File: src/rtl/t5_dwb_wbuf_if.sv
// CPU data-bus and memory-bus bundle for the posted-write buffer.
// slave is the buffer's view; master is the CPU/memory side that drives it.
interface t5_dwb_wbuf_if #(
    parameter int XLEN  = 32,
    parameter int DEPTH = 4
);
    localparam int LW = $clog2(DEPTH) + 1;

    logic [XLEN-3:0] dwb_adr;
    logic [XLEN-1:0] dwb_dto;
    logic [3:0]      dwb_sel;
    logic            dwb_stb;
    logic            dwb_wre;
    logic            dwb_ack;
    logic [XLEN-1:0] dwb_dti;
    logic            dwb_err;

    logic [XLEN-3:0] mem_adr;
    logic [XLEN-1:0] mem_dto;
    logic [3:0]      mem_sel;
    logic            mem_stb;
    logic            mem_wre;
    logic            mem_ack;
    logic [XLEN-1:0] mem_dti;

    logic [LW-1:0]   buf_lvl;

    modport slave (
        input  dwb_adr, dwb_dto, dwb_sel, dwb_stb, dwb_wre, mem_ack, mem_dti,
        output dwb_ack, dwb_dti, dwb_err, mem_adr, mem_dto, mem_sel, mem_stb, mem_wre, buf_lvl
    );

    modport master (
        output dwb_adr, dwb_dto, dwb_sel, dwb_stb, dwb_wre, mem_ack, mem_dti,
        input  dwb_ack, dwb_dti, dwb_err, mem_adr, mem_dto, mem_sel, mem_stb, mem_wre, buf_lvl
    );
endinterface

File: src/rtl/t5_dwb_wbuf.sv
// Posted-write buffer between the CPU data bus and a single-outstanding memory port.
// Reads wait for the FIFO to drain, so memory always sees program order.
//   state | meaning
//   IDLE  | no memory transaction; start a write if FIFO non-empty, else a pending read
//   WR    | FIFO head on the memory bus, waiting for mem_ack (pop on ack)
//   GAP   | one idle strobe cycle after a write
//   RD    | latched read request on the memory bus, waiting for mem_ack
//   RSP   | read data returned to the CPU with dwb_ack
module t5_dwb_wbuf #(
    parameter int XLEN  = 32,
    parameter int DEPTH = 4
) (
    input  logic           sys_clk,
    input  logic           sys_rst,
    t5_dwb_wbuf_if.slave   bus
);
    localparam int AW = $clog2(DEPTH);
    localparam int LW = AW + 1;
    localparam logic [LW-1:0] FULL_LVL = LW'(DEPTH);

    typedef enum logic [2:0] {IDLE, WR, GAP, RD, RSP} state_t;

    state_t          state;

    logic [XLEN-3:0] fifo_adr [DEPTH];
    logic [XLEN-1:0] fifo_dto [DEPTH];
    logic [3:0]      fifo_sel [DEPTH];
    logic [AW-1:0]   wr_ptr;
    logic [AW-1:0]   rd_ptr;
    logic [LW-1:0]   lvl;

    logic            rd_pend;
    logic [XLEN-3:0] rd_adr;
    logic [3:0]      rd_sel;

    logic            ack_q;
    logic            err_q;
    logic [XLEN-1:0] dti_q;
    logic [XLEN-3:0] m_adr;
    logic [XLEN-1:0] m_dto;
    logic [3:0]      m_sel;
    logic            m_stb;
    logic            m_wre;

    logic            sel_ok;
    logic            req;
    logic            push;
    logic            pop;
    logic            start_wr;
    logic            start_rd;

    function automatic logic sel_legal(input logic [3:0] s);
        case (s)
            4'h1, 4'h2, 4'h4, 4'h8, 4'h3, 4'hC, 4'hF: sel_legal = 1'b1;
            default:                                   sel_legal = 1'b0;
        endcase
    endfunction

    // A pending read blocks the CPU, so its held strobe must not be re-sampled.
    always_comb begin
        sel_ok   = sel_legal(bus.dwb_sel);
        req      = bus.dwb_stb && !ack_q && !rd_pend;
        push     = req && bus.dwb_wre && sel_ok && (lvl != FULL_LVL);
        pop      = (state == WR) && bus.mem_ack;
        start_wr = ((state == IDLE) || (state == GAP)) && (lvl != '0);
        start_rd = ((state == IDLE) || (state == GAP)) && (lvl == '0) && rd_pend;
    end

    always_ff @(posedge sys_clk) begin
        if (push) begin
            fifo_adr[wr_ptr] <= bus.dwb_adr;
            fifo_dto[wr_ptr] <= bus.dwb_dto;
            fifo_sel[wr_ptr] <= bus.dwb_sel;
        end
    end

    always_ff @(posedge sys_clk) begin
        if (sys_rst) begin
            state   <= IDLE;
            wr_ptr  <= '0;
            rd_ptr  <= '0;
            lvl     <= '0;
            rd_pend <= 1'b0;
            rd_adr  <= '0;
            rd_sel  <= '0;
            ack_q   <= 1'b0;
            err_q   <= 1'b0;
            dti_q   <= '0;
            m_adr   <= '0;
            m_dto   <= '0;
            m_sel   <= '0;
            m_stb   <= 1'b0;
            m_wre   <= 1'b0;
        end else begin
            ack_q <= 1'b0;
            err_q <= 1'b0;

            if (req) begin
                if (!sel_ok) begin
                    ack_q <= 1'b1;
                    err_q <= 1'b1;
                end else if (bus.dwb_wre) begin
                    if (push) begin
                        ack_q <= 1'b1;
                    end
                end else begin
                    rd_pend <= 1'b1;
                    rd_adr  <= bus.dwb_adr;
                    rd_sel  <= bus.dwb_sel;
                end
            end

            if (push) begin
                wr_ptr <= wr_ptr + AW'(1);
            end
            if (pop) begin
                rd_ptr <= rd_ptr + AW'(1);
            end
            case ({push, pop})
                2'b10:   lvl <= lvl + LW'(1);
                2'b01:   lvl <= lvl - LW'(1);
                default: lvl <= lvl;
            endcase

            case (state)
                IDLE: begin
                    if (start_wr) begin
                        state <= WR;
                    end else if (start_rd) begin
                        state <= RD;
                    end
                end
                WR: begin
                    if (bus.mem_ack) begin
                        state <= GAP;
                        m_stb <= 1'b0;
                        m_wre <= 1'b0;
                    end
                end
                GAP: begin
                    if (start_wr) begin
                        state <= WR;
                    end else if (start_rd) begin
                        state <= RD;
                    end else begin
                        state <= IDLE;
                    end
                end
                RD: begin
                    if (bus.mem_ack) begin
                        state   <= RSP;
                        m_stb   <= 1'b0;
                        dti_q   <= bus.mem_dti;
                        ack_q   <= 1'b1;
                        rd_pend <= 1'b0;
                    end
                end
                RSP: begin
                    state <= IDLE;
                end
                default: begin
                    state <= IDLE;
                end
            endcase

            if (start_wr) begin
                m_stb <= 1'b1;
                m_wre <= 1'b1;
                m_adr <= fifo_adr[rd_ptr];
                m_dto <= fifo_dto[rd_ptr];
                m_sel <= fifo_sel[rd_ptr];
            end else if (start_rd) begin
                m_stb <= 1'b1;
                m_wre <= 1'b0;
                m_adr <= rd_adr;
                m_dto <= '0;
                m_sel <= rd_sel;
            end
        end
    end

    assign bus.dwb_ack = ack_q;
    assign bus.dwb_err = err_q;
    assign bus.dwb_dti = dti_q;
    assign bus.mem_adr = m_adr;
    assign bus.mem_dto = m_dto;
    assign bus.mem_sel = m_sel;
    assign bus.mem_stb = m_stb;
    assign bus.mem_wre = m_wre;
    assign bus.buf_lvl = lvl;

endmodule
File: src/flat_wrapper.sv
// flat-port wrapper written by rule: the top's interface ports become plain ports
module t5_dwb_wbuf_flat 
#(
    parameter int XLEN  = 32,
    parameter int DEPTH = 4
)
  (sys_clk, sys_rst, bus_dwb_adr, bus_dwb_dto, bus_dwb_sel, bus_dwb_stb, bus_dwb_wre, bus_mem_ack, bus_mem_dti, bus_dwb_ack, bus_dwb_dti, bus_dwb_err, bus_mem_adr, bus_mem_dto, bus_mem_sel, bus_mem_stb, bus_mem_wre, bus_buf_lvl);
  t5_dwb_wbuf_if #(.XLEN(XLEN), .DEPTH(DEPTH)) bus_i ();
  input  logic sys_clk;
  input  logic sys_rst;
  input wire logic [$bits(bus_i.dwb_adr)-1:0] bus_dwb_adr;
  input wire logic [$bits(bus_i.dwb_dto)-1:0] bus_dwb_dto;
  input wire logic [$bits(bus_i.dwb_sel)-1:0] bus_dwb_sel;
  input wire logic [$bits(bus_i.dwb_stb)-1:0] bus_dwb_stb;
  input wire logic [$bits(bus_i.dwb_wre)-1:0] bus_dwb_wre;
  input wire logic [$bits(bus_i.mem_ack)-1:0] bus_mem_ack;
  input wire logic [$bits(bus_i.mem_dti)-1:0] bus_mem_dti;
  output wire logic [$bits(bus_i.dwb_ack)-1:0] bus_dwb_ack;
  output wire logic [$bits(bus_i.dwb_dti)-1:0] bus_dwb_dti;
  output wire logic [$bits(bus_i.dwb_err)-1:0] bus_dwb_err;
  output wire logic [$bits(bus_i.mem_adr)-1:0] bus_mem_adr;
  output wire logic [$bits(bus_i.mem_dto)-1:0] bus_mem_dto;
  output wire logic [$bits(bus_i.mem_sel)-1:0] bus_mem_sel;
  output wire logic [$bits(bus_i.mem_stb)-1:0] bus_mem_stb;
  output wire logic [$bits(bus_i.mem_wre)-1:0] bus_mem_wre;
  output wire logic [$bits(bus_i.buf_lvl)-1:0] bus_buf_lvl;
  assign bus_i.dwb_adr = bus_dwb_adr;
  assign bus_i.dwb_dto = bus_dwb_dto;
  assign bus_i.dwb_sel = bus_dwb_sel;
  assign bus_i.dwb_stb = bus_dwb_stb;
  assign bus_i.dwb_wre = bus_dwb_wre;
  assign bus_i.mem_ack = bus_mem_ack;
  assign bus_i.mem_dti = bus_mem_dti;
  assign bus_dwb_ack = bus_i.dwb_ack;
  assign bus_dwb_dti = bus_i.dwb_dti;
  assign bus_dwb_err = bus_i.dwb_err;
  assign bus_mem_adr = bus_i.mem_adr;
  assign bus_mem_dto = bus_i.mem_dto;
  assign bus_mem_sel = bus_i.mem_sel;
  assign bus_mem_stb = bus_i.mem_stb;
  assign bus_mem_wre = bus_i.mem_wre;
  assign bus_buf_lvl = bus_i.buf_lvl;
  t5_dwb_wbuf #(.XLEN(XLEN), .DEPTH(DEPTH)) u_core (.sys_clk(sys_clk), .sys_rst(sys_rst), .bus(bus_i));
endmodule
File: config.mk
export PLATFORM = ihp-sg13g2
export DESIGN_NAME = t5_dwb_wbuf_flat
export DESIGN_NICKNAME = d
export VERILOG_FILES = /design/src/rtl/t5_dwb_wbuf_if.sv /design/src/rtl/t5_dwb_wbuf.sv /design/src/flat_wrapper.sv
export SDC_FILE = /design/constraint.sdc
export NUM_CORES = 1
export LEC_CHECK = 0
export ABC_AREA = 1
export BUFFER_PORTS_ARGS = -buffer_cell sg13g2_buf_1
export CAP_MARGIN = 20
export CORE_UTILIZATION = 58
export DETAILED_ROUTE_END_ITERATION = 7
export GPL_ROUTABILITY_DRIVEN = 0
export HOLD_SLACK_MARGIN = 0.02
export PLACE_DENSITY_LB_ADDON = 0.3
export SLEW_MARGIN = 40
export SYNTH_ARGS = -nofsm -noshare
export SYNTH_HDL_FRONTEND = slang
export SYNTH_SLANG_ARGS = --single-unit
File: constraint.sdc
create_clock -name sys_clk -period 1.6 [get_ports sys_clk]
set_input_delay 0.24 -clock sys_clk [delete_from_list [all_inputs] [get_ports sys_clk]]
set_output_delay 0.24 -clock sys_clk [all_outputs]
set_load 0.02 [all_outputs]
# Word-level counts from Yosys, hierarchy flattened
# Memory sizes are Yosys's and may differ from the RTL's. A register that Yosys moved wholly into a read port is not among the register bits.
# Index checks and enable logic that the tools add are counted.
[word_totals] n_memories=3 wordCells=109 input_bits=103 out_inout_bits=105 ram_bits=264 romBits=0 reg_bits=147 latch_bits=0
[mem_list] name="u_core.fifo_dto" words=4 word_bits=32 rd=1 rd_ports_with_merged_regs=1 wr=1 line_no="t5_dwb_wbuf.sv:26" rtl="logic [XLEN-1:0] fifo_dto [DEPTH];"
[mem_list] name="u_core.fifo_adr" words=4 word_bits=30 rd=1 rd_ports_with_merged_regs=1 wr=1 line_no="t5_dwb_wbuf.sv:25" rtl="logic [XLEN-3:0] fifo_adr [DEPTH];"
[mem_list] name="u_core.fifo_sel" words=4 word_bits=4 rd=1 rd_ports_with_merged_regs=1 wr=1 line_no="t5_dwb_wbuf.sv:27" rtl="logic [3:0] fifo_sel [DEPTH];"
[classes] n_lt_le_gt_ge=0 div=0 bitwise_logic=2 addsub=4 n_shift=0 n_eq_ne=16 n_mul=0 n_reduce_logical=28 muxes=41
[ops] cell="32-bit 2-to-1 mux" count=2
[ops] cell="30-bit 2-to-1 mux" count=2
[ops] cell="1-bit 2-to-1 mux" count=21
[ops] cell="3-bit 2-to-1 mux" count=5
[ops] cell="2-bit 2-to-1 mux" count=7
[ops] cell="4-bit equality test (second input constant)" count=3
[ops] cell="3-bit one-hot mux with 4 select lines" count=1
[ops] cell="3-bit nonzero test" count=4
[ops] cell="1-bit logical AND" count=9
[ops] cell="4-bit by 2-bit equality test with 1-bit output (second input constant)" count=2
[ops] cell="4-bit 2-to-1 mux" count=2
[ops] cell="7-bit OR reduction" count=1
[ops] cell="3-bit by 2-bit equality test with 1-bit output (second input constant)" count=2
[ops] cell="3-bit zero test" count=2
[ops] cell="3-bit one-hot mux with 2 select lines" count=1
[ops] cell="2-bit AND reduction" count=3
[ops] cell="3-bit AND reduction" count=2
[ops] cell="2-bit by 1-bit adder with 2-bit output (second input constant)" count=2
[ops] cell="4-bit by 1-bit equality test with 1-bit output (second input constant)" count=1
[ops] cell="4-bit by 3-bit equality test with 1-bit output (second input constant)" count=1
[ops] cell="2-bit inequality test (second input constant)" count=2
[ops] cell="2-bit nonzero test" count=2
[ops] cell="2-bit OR reduction" count=2
[ops] cell="3-bit by 1-bit adder with 3-bit output (second input constant)" count=1
[ops] cell="9 further kinds" count=11

# Logic depth before layout (Yosys ltp)
# Gate-level depths: netlist of run 1.
[depth] depth_word=12 depth_mapped=12 ltp_nobuf=9

# Worst setup path before layout of run 1
# Ideal clock, no wire load.
[synth_path] path_type="register to register" from="register u_core.lvl[0], in the netlist u_core.bus.buf_lvl[0]" to="memory u_core.fifo_adr[3][0] in the netlist's numbering" path_slack_ns=0.380 path_stages_with_launch=12 setup_time_ns=0.126 synth_period_minus_slack_ns=1.220 arrival_ns=1.094 path_cell_list="dfrbpq_1 -> nor2_2 -> inv_1 -> nor2_1 -> nor2_2 -> nand2_2 -> nor2_2 -> nand2_2 -> buf_8 -> buf_16 -> buf_16 -> o21ai_1"
[synth_via] elab_chain_len=4
[synth_lines] item="from (decl)" line_no="t5_dwb_wbuf.sv:30" rtl="logic [LW-1:0] lvl;"
[synth_lines] item="from (signal assigned)" line_no="t5_dwb_wbuf.sv:120" rtl="2'b10: lvl <= lvl + LW'(1);"
[synth_lines] item="from (signal assigned)" line_no="t5_dwb_wbuf.sv:121" rtl="2'b01: lvl <= lvl - LW'(1);"
[synth_lines] item="from (signal assigned)" line_no="t5_dwb_wbuf.sv:122" rtl="default: lvl <= lvl;"
[synth_lines] item="3-bit inequality test" line_no="t5_dwb_wbuf.sv:63" rtl="push = req && bus.dwb_wre && sel_ok && (lvl != FULL_LVL);"
[synth_lines] item="1-bit logical AND" line_no="t5_dwb_wbuf.sv:63"
[synth_lines] item="1-bit 2-to-1 mux" line_no="t5_dwb_wbuf.sv:70" rtl="if (push) begin"
[synth_lines] item="1-bit 2-to-1 mux (not written as such)" line_no="t5_dwb_wbuf.sv:71" rtl="fifo_adr[wr_ptr] <= bus.dwb_adr;"
[synth_lines] item="to (decl)" line_no="t5_dwb_wbuf.sv:25"
# Every way passes these cells.

# Final worst setup path of run 1
[layout_path] from="register u_core.lvl[0], in the netlist u_core.bus.buf_lvl[0]" to="memory u_core.fifo_adr[1][1] in the netlist's numbering"
# Same word-level chain as after synthesis.

==> results of run 1 <==
-- cell usage after synthesis, drive strengths merged --
master | n | area share (%)
a21o | 33 | 1.2
a21oi | 239 | 6.2
buf | 154 | 6.1
dfrbpq | 413 | 58
inv | 250 | 3.9
nand2 | 317 | 6.7
nand2b | 67 | 1.8
nand3 | 77 | 2.0
nand3b | 1 | 0.037
nand4 | 2 | 0.063
nor2 | 50 | 1.1
nor2b | 3 | 0.078
nor3 | 7 | 0.18
o21ai | 467 | 12
tiehi | 1 | 0.021
xnor2 | 2 | 0.084
-- power by group --
group	internal (W)	switching [W]
Sequential	0.0165	0.000584
Combinational	0.00175	0.00313
Clock	0.00550	0.00291
-- flip-flops by register name (all words and copies together) (netlist names), 2 cells and up, named ones only --
register,cells
u_core.bus.mem_dto,32
u_core.fifo_sel,16
u_core.wr_ptr,2
u_core.rd_adr,30
u_core.fifo_adr,120
u_core.bus.mem_adr,30
u_core.bus.mem_sel,4
u_core.rd_ptr,2
u_core.bus.buf_lvl,3
u_core.state,3
u_core.fifo_dto,128
u_core.bus.dwb_dti,32
u_core.rd_sel,4
-- worst paths after layout --
path | cells past startpoint | slack (ns) | startpoint | to
max | 11 | 0.14 | u_core.bus.buf_lvl[0] | u_core.fifo_adr[1][1]
max reg2reg | 11 | 0.14 | u_core.bus.buf_lvl[0] | u_core.fifo_adr[1][1]
min | 3 | 0.11 | bus_mem_dti[19] | u_core.bus.dwb_dti[19]
min reg2reg | 2 | 0.29 | u_core.fifo_dto[1][28] | u_core.fifo_dto[1][28]
-- what timing repair did --
item | in CTS | in global routing
resized for setup | 0 | 2
setup buffers | 0 | 1
setup endpoints to repair | 0 | 20
hold buffers | 0 | 0
-- layer usage --
layer	vias to the layer above	share of wire, %
Metal5	-	0.034
Metal4	10	3.8
Metal3	457	40
Metal2	7196	57
Metal1	8353	-
-- cell families after synthesis --
logic type / share of synthesized area [%]
compound gates: 19.7
xor+xnor: 0.0837
buf+inv: 10.0
flops: 58.3
other cells: 0.0209
simple gates: 11.9
-- cells in the final DEF (no fill, tap or decap) --
cell type / instances
nand2b_1: 67
nor2b_1: 2
inv_2: 2
nand3b_1: 1
inv_1: 248
nand2_1: 314
tiehi: 413
dfrbpq_1: 413
nor3_1: 7
nand3_1: 77
buf_16: 57
nand4_1: 2
o21ai_1: 467
buf_2: 47
buf_1: 394
a21oi_1: 239
a21o_1: 33
buf_4: 25
buf_8: 22
nor2_2: 6
xnor2_1: 2
nand2_2: 3
nor2b_2: 1
nor2_1: 44
-- worst max-delay path, cell delays in order (launching register included) --
cell and delay, ns:
dfrbpq_1 0.22, nor2_2 0.06, inv_1 0.07, nor2_1 0.07
nor2_2 0.11, nand2_2 0.10, nor2_2 0.13, nand2_2 0.08
buf_4 0.11, buf_4 0.09, buf_1 0.14, o21ai_1 0.15
-- final cells by class --
class                   count  share of cell area [%]
tie cells                 413                    7.08
multi-input cells        1265                    25.9
repair buffers            479                    9.40
inverters                 250                    3.22
flip-flops and latches    413                    47.8
clock buffers              66                    6.56
-- through the flow --
step	setup slack, ns	util (%)
after global placement	0.0724	66.9
after global routing	0.0216	71.6
after detailed placement	0.00360	66.9
final	0.136	71.6
after CTS	0.106	71.6
after floorplan	0.380	-
==> results by group, run 1 <==
Flow run
  – Max Cap Viol: 0

Floorplanning
  – Die area: 0.0782 mm²
  – Die Wd: 280 µm
  – Tap cells: 0
  – # rows: 64
  – Die Span Y: 280 µm
  – Core Area: 0.0591 mm²
  – Starting Density: 58.7%
  – I/O pin cnt: 208

Cells and area
  – Multi-input logic area: 0.0110 mm²
  – Post-Layout Cell Count: 2,886
  – Antenna diode count: 0
  – Reg area: 0.0202 mm²
  – Filler cells: 2,707
  – Nets: 2,986
  – Share of layout cells above drive strength 1: 5.65%
  – Syn-to-layout area delta: 22.0%
  – Fin area: 0.0423 mm²

STA
  – Period minus WS final: 1.46 ns
  – Final setup fails: 0
  – TNS Setup: 0 ns
  – Crit share post-route: 91.5%
  – Final Max Tran Viols: 0
  – Fin. Hold Viols: 0
  – Worst hold slack: 0.110 ns
  – Fmax: 683 MHz
  – Max-fanout violation count: 0
  – RSZ-0062 raised after global routing: no
  – Least-Margin Pin Slew: 0.352 ns
  – Clock Skew: 0.0103 ns
  – Relative max-transition margin: 86.0%

Global route
  – Routing usage on Metal3: 15.7%
  – Initial antenna violation count: 0
  – Metal4 Track Usage GR: 0.187%
  – GRT busiest layer: Metal2
  – Largest net degree at the start of global routing: 9
  – Gr usage total: 11.0%
  – Number of global-route vias before repair: 15,591
  – First-pass GRT wire length: 104,000 µm
  – Grt Metal2 use: 29.5%
  – Remaining Overflow, GRT: 0

Synth
  – Library cells used by synthesis: 23
  – Mapped cell area: 0.0347 mm²
  – Seq/Total Area, Yosys: 58.3%
  – Register bit total from synthesis: 413
  – Mean Syn Cell Area: 16.7 µm²
  – Yosys warns: 1
  – Syn Inst Count: 2,083

Route
  – DR vias/cell: 5.55
  – Drt pass-1 iters: 5
  – Antenna viol nets, final: 0
  – Routed WL: 67,500 µm
  – WL Metal3: 26,700 µm
  – Vias post-DR: 16,016
  – Metal4 Routed Length: 2590 µm
  – 1st-iter DRT viols: 1,105
  – WL/cell: 23.4 µm
  – Metal2 wire length: 38,200 µm
  – # DRC: 0

Setup path
  – Max FO, Critical Path: 8
  – Crit Path Class: reg -> reg
  – Worst setup SP type: flip-flop
  – CP endpoint kind: flip-flop
  – Worst path required time: 1.78 ns
  – CP Data Arrival Time: 1.65 ns

Clocking
  – CTS root buf: buf_8
  – TritonCTS sink count: 413
  – Clock slew at reported path FFs: 0.03 ns
  – H-tree Lvls: 3
  – Worst skew pair latency: 0.33 ns
  – CTS max path bufs: 3
  – CTS tree: built
  – Total CTS buffers: 61

Pwr
  – PwrDens: 717 mW/mm²
  – Lkg Pwr: 1300 nW
  – VDD IR max: 0.0228 V
  – Pwr Total: 0.0304 W

Run status
  – Status: finished clean

Hold path
  – Worst min-delay path category: in -> reg

Placement
  – Placed cell area: 0.0395 mm²
  – PortBufs: 207
  – DPL Wire Length: 52,400 µm
  – Inst Count DP: 2,819
No activity file was read; power rests on OpenSTA's default activity.
==> inputs of run 2 (changes only) <==
CORE_UTILIZATION = 60   (was 58)
CTS_BUF_LIST = sg13g2_buf_8   (was default)
PLACE_DENSITY = 0.93   (was default)
PLACE_DENSITY_LB_ADDON = default   (was 0.3)
SLEW_MARGIN = default   (was 40)
==> results by group, run 2 (synthesis results as in run 1) <==
Clocking
  – Clock slew at reported path FFs: 0.03 ns (about the same)
  – CTS root buf: buf_8 (unchanged)
  – Post-CTS Hold Buffers: 0 (unchanged)
  – Worst skew pair latency: 0.31 ns (was 0.33 ns)
  – CTS tree: built (unchanged)
  – # Post-CTS Setup Buffers: 0 (unchanged)
  – TritonCTS sink count: 413 (unchanged)
  – CTS max path bufs: 3 (unchanged)
  – H-tree Lvls: 3 (unchanged)
  – Total CTS buffers: 61 (unchanged)

Cells and area
  – Most frequent cells in the layout: o21ai_1, dfrbpq_1, tiehi, buf_1, nand2_1 (unchanged)
  – Filler cells: 2,459 (was 2,707)
  – Largest reg by FF count: u_core.fifo_dto (unchanged)
  – Share of layout cells above drive strength 1: 6.18% (was 5.65%)
  – Max FFs per register: 128 (unchanged)
  – Antenna diode count: 0 (unchanged)
  – Nets: 2,981 (was 2,986)
  – Most common cell after layout, fill and taps aside: o21ai_1 (unchanged)
  – Syn-to-layout area delta: 18.4% (was 22.0%)
  – Util after Layout: 71.9% (was 71.6%)
  – Top flop regs: u_core.fifo_dto (128), u_core.fifo_adr (120) (unchanged)

STA
  – Final Max Tran Viols: 0 (unchanged)
  – Max-fanout violation count: 0 (unchanged)
  – Least-Margin Pin Slew: 0.273 ns (was 0.352 ns)
  – Final setup fails: 0 (unchanged)
  – Fmax: 680 MHz (was 683 MHz)
  – Final setup margin: 0.130 ns (was 0.136 ns)
  – Fin. Hold Viols: 0 (unchanged)
  – Clock Skew: 0.0108 ns (was 0.0103 ns)
  – Crit share post-route: 91.9% (was 91.5%)
  – RSZ-0062 raised after global routing: no (unchanged)
  – Relative max-transition margin: 89.1% (was 86.0%)
  – Period minus WS final: 1.47 ns (was 1.46 ns)

Global route
  – Number of global-route vias before repair: 16,389 (was 15,591)
  – GRT busiest layer: Metal2 (unchanged)
  – Initial antenna violation count: 0 (unchanged)
  – First-pass GRT wire length: 111,000 µm (was 104,000 µm)
  – Metal4 Track Usage GR: 1.13% (was 0.187%)
  – Remaining Overflow, GRT: 0 (unchanged)
  – Routing usage on Metal3: 16.4% (was 15.7%)
  – Gr usage total: 12.1% (was 11.0%)
  – Grt Metal2 use: 32.6% (was 29.5%)
  – Largest net degree at the start of global routing: 9 (unchanged)

Setup path
  – CP Data Arrival Time: 1.64 ns (was 1.65 ns)
  – Worst reg-to-reg path cell count: 11 (unchanged)
  – CP endpoint kind: flip-flop (unchanged)
  – Worst setup SP type: flip-flop (unchanged)
  – Worst path required time: 1.77 ns (was 1.78 ns)
  – CP Cell Sequence: nor2_2 > nand3_1 > nor2_2 > nand2_2 > inv_2 > nand3_1 > buf_4 > buf_2 > buf_4 > nand2_1 > o21ai_1 (was nor2_2 > inv_1 > nor2_1 > nor2_2 > nand2_2 > nor2_2 > nand2_2 > buf_4 > buf_4 > buf_1 > o21ai_1)
  – Slowest cell on the critical path: dfrbpq_1 (unchanged)
  – Max stage delay on crit path: 0.20 ns (was 0.22 ns)
  – Max FO, Critical Path: 8 (unchanged)
  – Crit Path Class: reg -> reg (unchanged)

Route
  – DR vias/cell: 5.79 (was 5.55)
  – Vias post-DR: 16,684 (was 16,016)
  – Antenna viol nets, final: 0 (unchanged)
  – # DRC: 0 (unchanged)
  – WL/cell: 24.8 µm (was 23.4 µm)
  – Drt pass-1 iters: 5 (unchanged)
  – 1st-iter DRT viols: 1,154 (was 1,105)
  – Routed WL: 71,400 µm (was 67,500 µm)

Placement
  – Dpl ws: -0.233 ns (was 0.00360 ns)
  – PortBufs: 207 (unchanged)
  – DPL Wire Length: 55,500 µm (was 52,400 µm)

Hold path
  – Worst min-delay path category: in -> reg (unchanged)
  – WHS Path Cells: 3 (unchanged)

Floorplanning
  – Die Span Y: 275 µm (was 280 µm)
  – Die area: 0.0759 mm² (was 0.0782 mm²)
  – I/O pin cnt: 208 (unchanged)
  – Starting Density: 60.7% (was 58.7%)
  – Core Area: 0.0572 mm² (was 0.0591 mm²)
  – Die Wd: 275 µm (was 280 µm)
  – # rows: 63 (was 64)
  – Tap cells: 0 (unchanged)

Pwr
  – PwrDens: 670 mW/mm² (was 717 mW/mm²)
  – VDD IR max: 0.0163 V (was 0.0228 V)
  – Lkg Pwr: 1260 nW (was 1300 nW)

Run status
  – Status: finished clean (unchanged)

Flow run
  – Max Cap Viol: 0 (unchanged)
[run 2: layout make-up]
class / instances / area [µm²] / share of cell area, %
Multi-Input combinational cell: 1265 / 11000 / 26.7
Clock buffer: 66 / 1560 / 3.79
Inverter: 250 / 1370 / 3.33
Tie cell: 413 / 3000 / 7.30
Sequential cell: 413 / 20200 / 49.2
Timing Repair Buffer: 474 / 3940 / 9.60
[run 2: worst max-delay path: cells and delay by family, from the launching register on]
| kind | cells | cell delay (ns) |
|---|---|---|
| AO/OA/AOI/OAI | 1 | 0.09 |
| buffers and inverters | 4 | 0.39 |
| flip-flops | 1 | 0.20 |
| AND/OR/NAND/NOR | 6 | 0.66 |
[run 2: stage by stage]
stage               power [W]  TNS, ns  std cells  hold slack [ns]  instance area, µm²
floorplan              0.0202        0       2495            0.265               37700
global placement       0.0217   -32.34       2814            0.274               39500
detailed placement     0.0220   -41.09       2815            0.276               39500
CTS                    0.0275        0       2881            0.111               41100
global route           0.0285        0       2881            0.109               41100
finish                 0.0275        0       2881            0.139               41100
[run 2: report_power, final]
part	internal, W	total, W	switching, W
sequential	0.0165	0.0171	0.000609
combinational	0.00173	0.00491	0.00318
clock	0.00303	0.00554	0.00251
[run 2: path summary, 6_finish.rpt]
| path | slack, ns | from | endpoint |
|---|---|---|---|
| max | 0.13 | u_core.rd_pend | u_core.fifo_sel[2][2] |
| min | 0.14 | bus_mem_dti[24] | u_core.bus.dwb_dti[24] |
| max reg2reg | 0.13 | u_core.rd_pend | u_core.fifo_sel[2][2] |
| min reg2reg | 0.28 | u_core.bus.dwb_dti[6] | u_core.bus.dwb_dti[6] |
[run 2: repair_timing]
action                     CTS  global route
pin swaps                    0             2
setup endpoints to repair    1            26
hold endpoints to repair     0             0
resized for setup            1             8
[run 2: metal layers]
metal | part of all wire [%] | routed length (µm)
Metal5 | 0.015 | 11
Metal4 | 7.3 | 5200
Metal3 | 38 | 27200
Metal2 | 55 | 39000
==> inputs of run 3 (changes only) <==
SETUP_SLACK_MARGIN = 0.4   (was default)
==> results by group, run 3 (synthesis results as in run 1) <==
Floorplanning
  – Starting Density: 60.7% (unchanged)
  – Core Area: 0.0572 mm² (unchanged)
  – Die Span Y: 275 µm (unchanged)
  – Die area: 0.0759 mm² (unchanged)
  – Die Wd: 275 µm (unchanged)
  – Tap cells: 0 (unchanged)
  – I/O pin cnt: 208 (unchanged)
  – # rows: 63 (unchanged)

Global route
  – Largest net degree at the start of global routing: 9 (unchanged)
  – Gr usage total: 15.8% (was 12.1%)
  – Number of global-route vias before repair: 18,302 (was 16,389)
  – Initial antenna violation count: 0 (unchanged)
  – First-pass GRT wire length: 140,000 µm (was 111,000 µm)
  – Remaining Overflow, GRT: 0 (unchanged)

STA
  – Least-Margin Pin Slew: 0.285 ns (was 0.273 ns)
  – Worst hold slack: 0.131 ns (was 0.139 ns)
  – Crit share post-route: 105% (was 91.9%)
  – Fmax: 596 MHz (was 680 MHz)
  – Clock Skew: 0.0131 ns (was 0.0108 ns)
  – RSZ-0062 raised after global routing: yes (was no)
  – Period minus WS final: 1.68 ns (was 1.47 ns)
  – Fin. Hold Viols: 0 (unchanged)
  – Final setup fails: 32 (was 0)
  – Relative max-transition margin: 88.6% (was 89.1%)
  – Final setup margin: -0.0788 ns (was 0.130 ns)
  – Max-fanout violation count: 0 (unchanged)
  – Final Max Tran Viols: 0 (unchanged)

Setup path
  – Worst R2R Start: u_core.bus.buf_lvl[0] (was u_core.rd_pend)
  – Max FO, Critical Path: 3 (was 8)
  – Worst setup SP type: flip-flop (unchanged)
  – Crit Path Class: reg -> reg (unchanged)
  – Worst path required time: 1.78 ns (was 1.77 ns)
  – R2R Setup Slk: -0.08 ns (was 0.13 ns)
  – CP endpoint kind: flip-flop (unchanged)
  – Worst reg2reg endpoint: u_core.state[1] (was u_core.fifo_sel[2][2])
  – CP Data Arrival Time: 1.85 ns (was 1.64 ns)
  – Worst reg-to-reg path cell count: 11 (unchanged)

Placement
  – Inst Count DP: 2,813 (was 2,815)
  – PortBufs: 207 (unchanged)
  – Dpl ws: -0.0449 ns (was -0.233 ns)
  – DPL Wire Length: 55,900 µm (was 55,500 µm)

Hold path
  – Hold Path Sink: u_core.bus.dwb_dti[31] (was u_core.bus.dwb_dti[24])
  – Start point of the worst hold path: bus_mem_dti[31] (was bus_mem_dti[24])
  – WHS Path Cells: 3 (unchanged)
  – Worst min-delay path category: in -> reg (unchanged)

Clocking
  – H-tree Lvls: 3 (unchanged)
  – Post-CTS Hold Buffers: 0 (unchanged)
  – CTS root buf: buf_8 (unchanged)
  – Clock slew at reported path FFs: 0.04 ns (was 0.03 ns)
  – Worst skew pair latency: 0.32 ns (was 0.31 ns)
  – TritonCTS sink count: 413 (unchanged)
  – CTS tree: built (unchanged)
  – Total CTS buffers: 61 (unchanged)
  – CTS max path bufs: 3 (unchanged)

Cells and area
  – Top flop regs: u_core.fifo_dto (128), u_core.fifo_adr (120) (unchanged)
  – Syn-to-layout area delta: 41.5% (was 18.4%)
  – Filler cells: 1,334 (was 2,459)
  – Max FFs per register: 128 (unchanged)
  – Antenna diode count: 0 (unchanged)
  – Multi-input logic area: 0.0117 mm² (was 0.0110 mm²)
  – Reg area: 0.0202 mm² (about the same)
  – Share of layout cells above drive strength 1: 18.3% (was 6.18%)
  – Most common cell after layout, fill and taps aside: o21ai_1 (unchanged)
  – Nets: 3,139 (was 2,981)
  – Most frequent cells in the layout: o21ai_1, tiehi, dfrbpq_1, buf_1, inv_1 (was o21ai_1, dfrbpq_1, tiehi, buf_1, nand2_1)
  – Post-Layout Cell Count: 3,039 (was 2,881)
  – Largest reg by FF count: u_core.fifo_dto (unchanged)

Route
  – Vias post-DR: 22,143 (was 16,684)
  – DR vias/cell: 7.29 (was 5.79)
  – WL/cell: 41.4 µm (was 24.8 µm)
  – 1st-iter DRT viols: 3,236 (was 1,154)
  – Drt pass-1 iters: 5 (unchanged)
  – Routed WL: 126,000 µm (was 71,400 µm)
  – Antenna viol nets, final: 0 (unchanged)
  – # DRC: 0 (unchanged)

Pwr
  – Lkg Pwr: 1070 nW (was 1260 nW)
  – Reg power frac: 53.9% (was 62.0%)
  – Cell-internal power: 0.0234 W (was 0.0212 W)
  – VDD IR max: 0.0451 V (was 0.0163 V)
  – Net switching power: 0.00887 W (was 0.00630 W)
  – Clock share of power: 18.5% (was 20.1%)
  – Sw frac: 27.5% (was 22.9%)
  – Logic pwr share: 27.5% (was 17.9%)
  – PwrDens: 658 mW/mm² (was 670 mW/mm²)

Run status
  – Status: complete, but fails checks (was finished clean)
  – Failing checks: setup timing

Flow run
  – Max Cap Viol: 0 (unchanged)
-- run 3: worst max path at each step --
| stage | start | to |
|---|---|---|
| after CTS | u_core.bus.dwb_ack | u_core.fifo_sel[2][2] |
| final | u_core.bus.buf_lvl[0] | u_core.state[1] |
| after floorplan | u_core.bus.buf_lvl[1] | u_core.fifo_adr[3][0] |
| after global routing | u_core.rd_pend | u_core.fifo_adr[1][28] |
| after detailed placement | bus_dwb_wre | u_core.fifo_adr[1][9] |
| after global placement | bus_dwb_sel[2] | u_core.fifo_adr[1][10] |
-- run 3: metal layers --
metal,vias to the layer above,track usage [%],wire (µm)
Metal5,-,0,530
Metal4,115,4.19,27500
Metal3,2918,19.4,42800
Metal2,10445,42.5,55000
Metal1,8665,-,-
-- run 3: power groups by stage --
stage	combinational (W)	clock [W]	sequential, W
finish	0.00890	0.00599	0.0174
global placement	0.00462	0	0.0171
global route	0.00925	0.00618	0.0175
floorplan	0.00289	0	0.0173
CTS	0.00562	0.00556	0.0171
detailed placement	0.00489	0	0.0172
-- run 3: final cells by class --
cell class                 instances  share of cell area, %
sequential                       413                   41.2
multi-input combinational       1265                   23.9
timing repair buffer             632                   22.7
tie                              413                   6.10
clock buffer                      66                   3.17
inverter                         250                   2.86
-- run 3: timing repair --
| item | CTS | global route |
|---|---|---|
| pin swaps | 32 | 91 |
| setup buffers | 78 | 82 |
| endpoints found under the setup margin | 353 | 408 |
| gates resized for setup | 385 | 395 |
-- run 3: through the flow --
stage,utilization [%],instance area [µm²],setup TNS [ns],total power [W]
after floorplan,-,37700,0,0.0202
after global placement,69.0,39400,0,0.0217
after detailed placement,69.0,39400,-0.222,0.0221
after CTS,78.4,44800,0,0.0283
after global routing,85.9,49100,-3.03,0.0329
final,85.9,49100,-0.705,0.0323
-- run 3: worst max-delay path: stages, from the launching register on --
cell and delay, ns:
dfrbpq_2 0.19, nor2_2 0.08, inv_2 0.06, nor2_2 0.10, buf_1 0.10, buf_1 0.07, buf_1 0.08, buf_1 0.09
nand3_1 0.17, o21ai_1 0.30, o21ai_1 0.18, a21oi_1 0.11
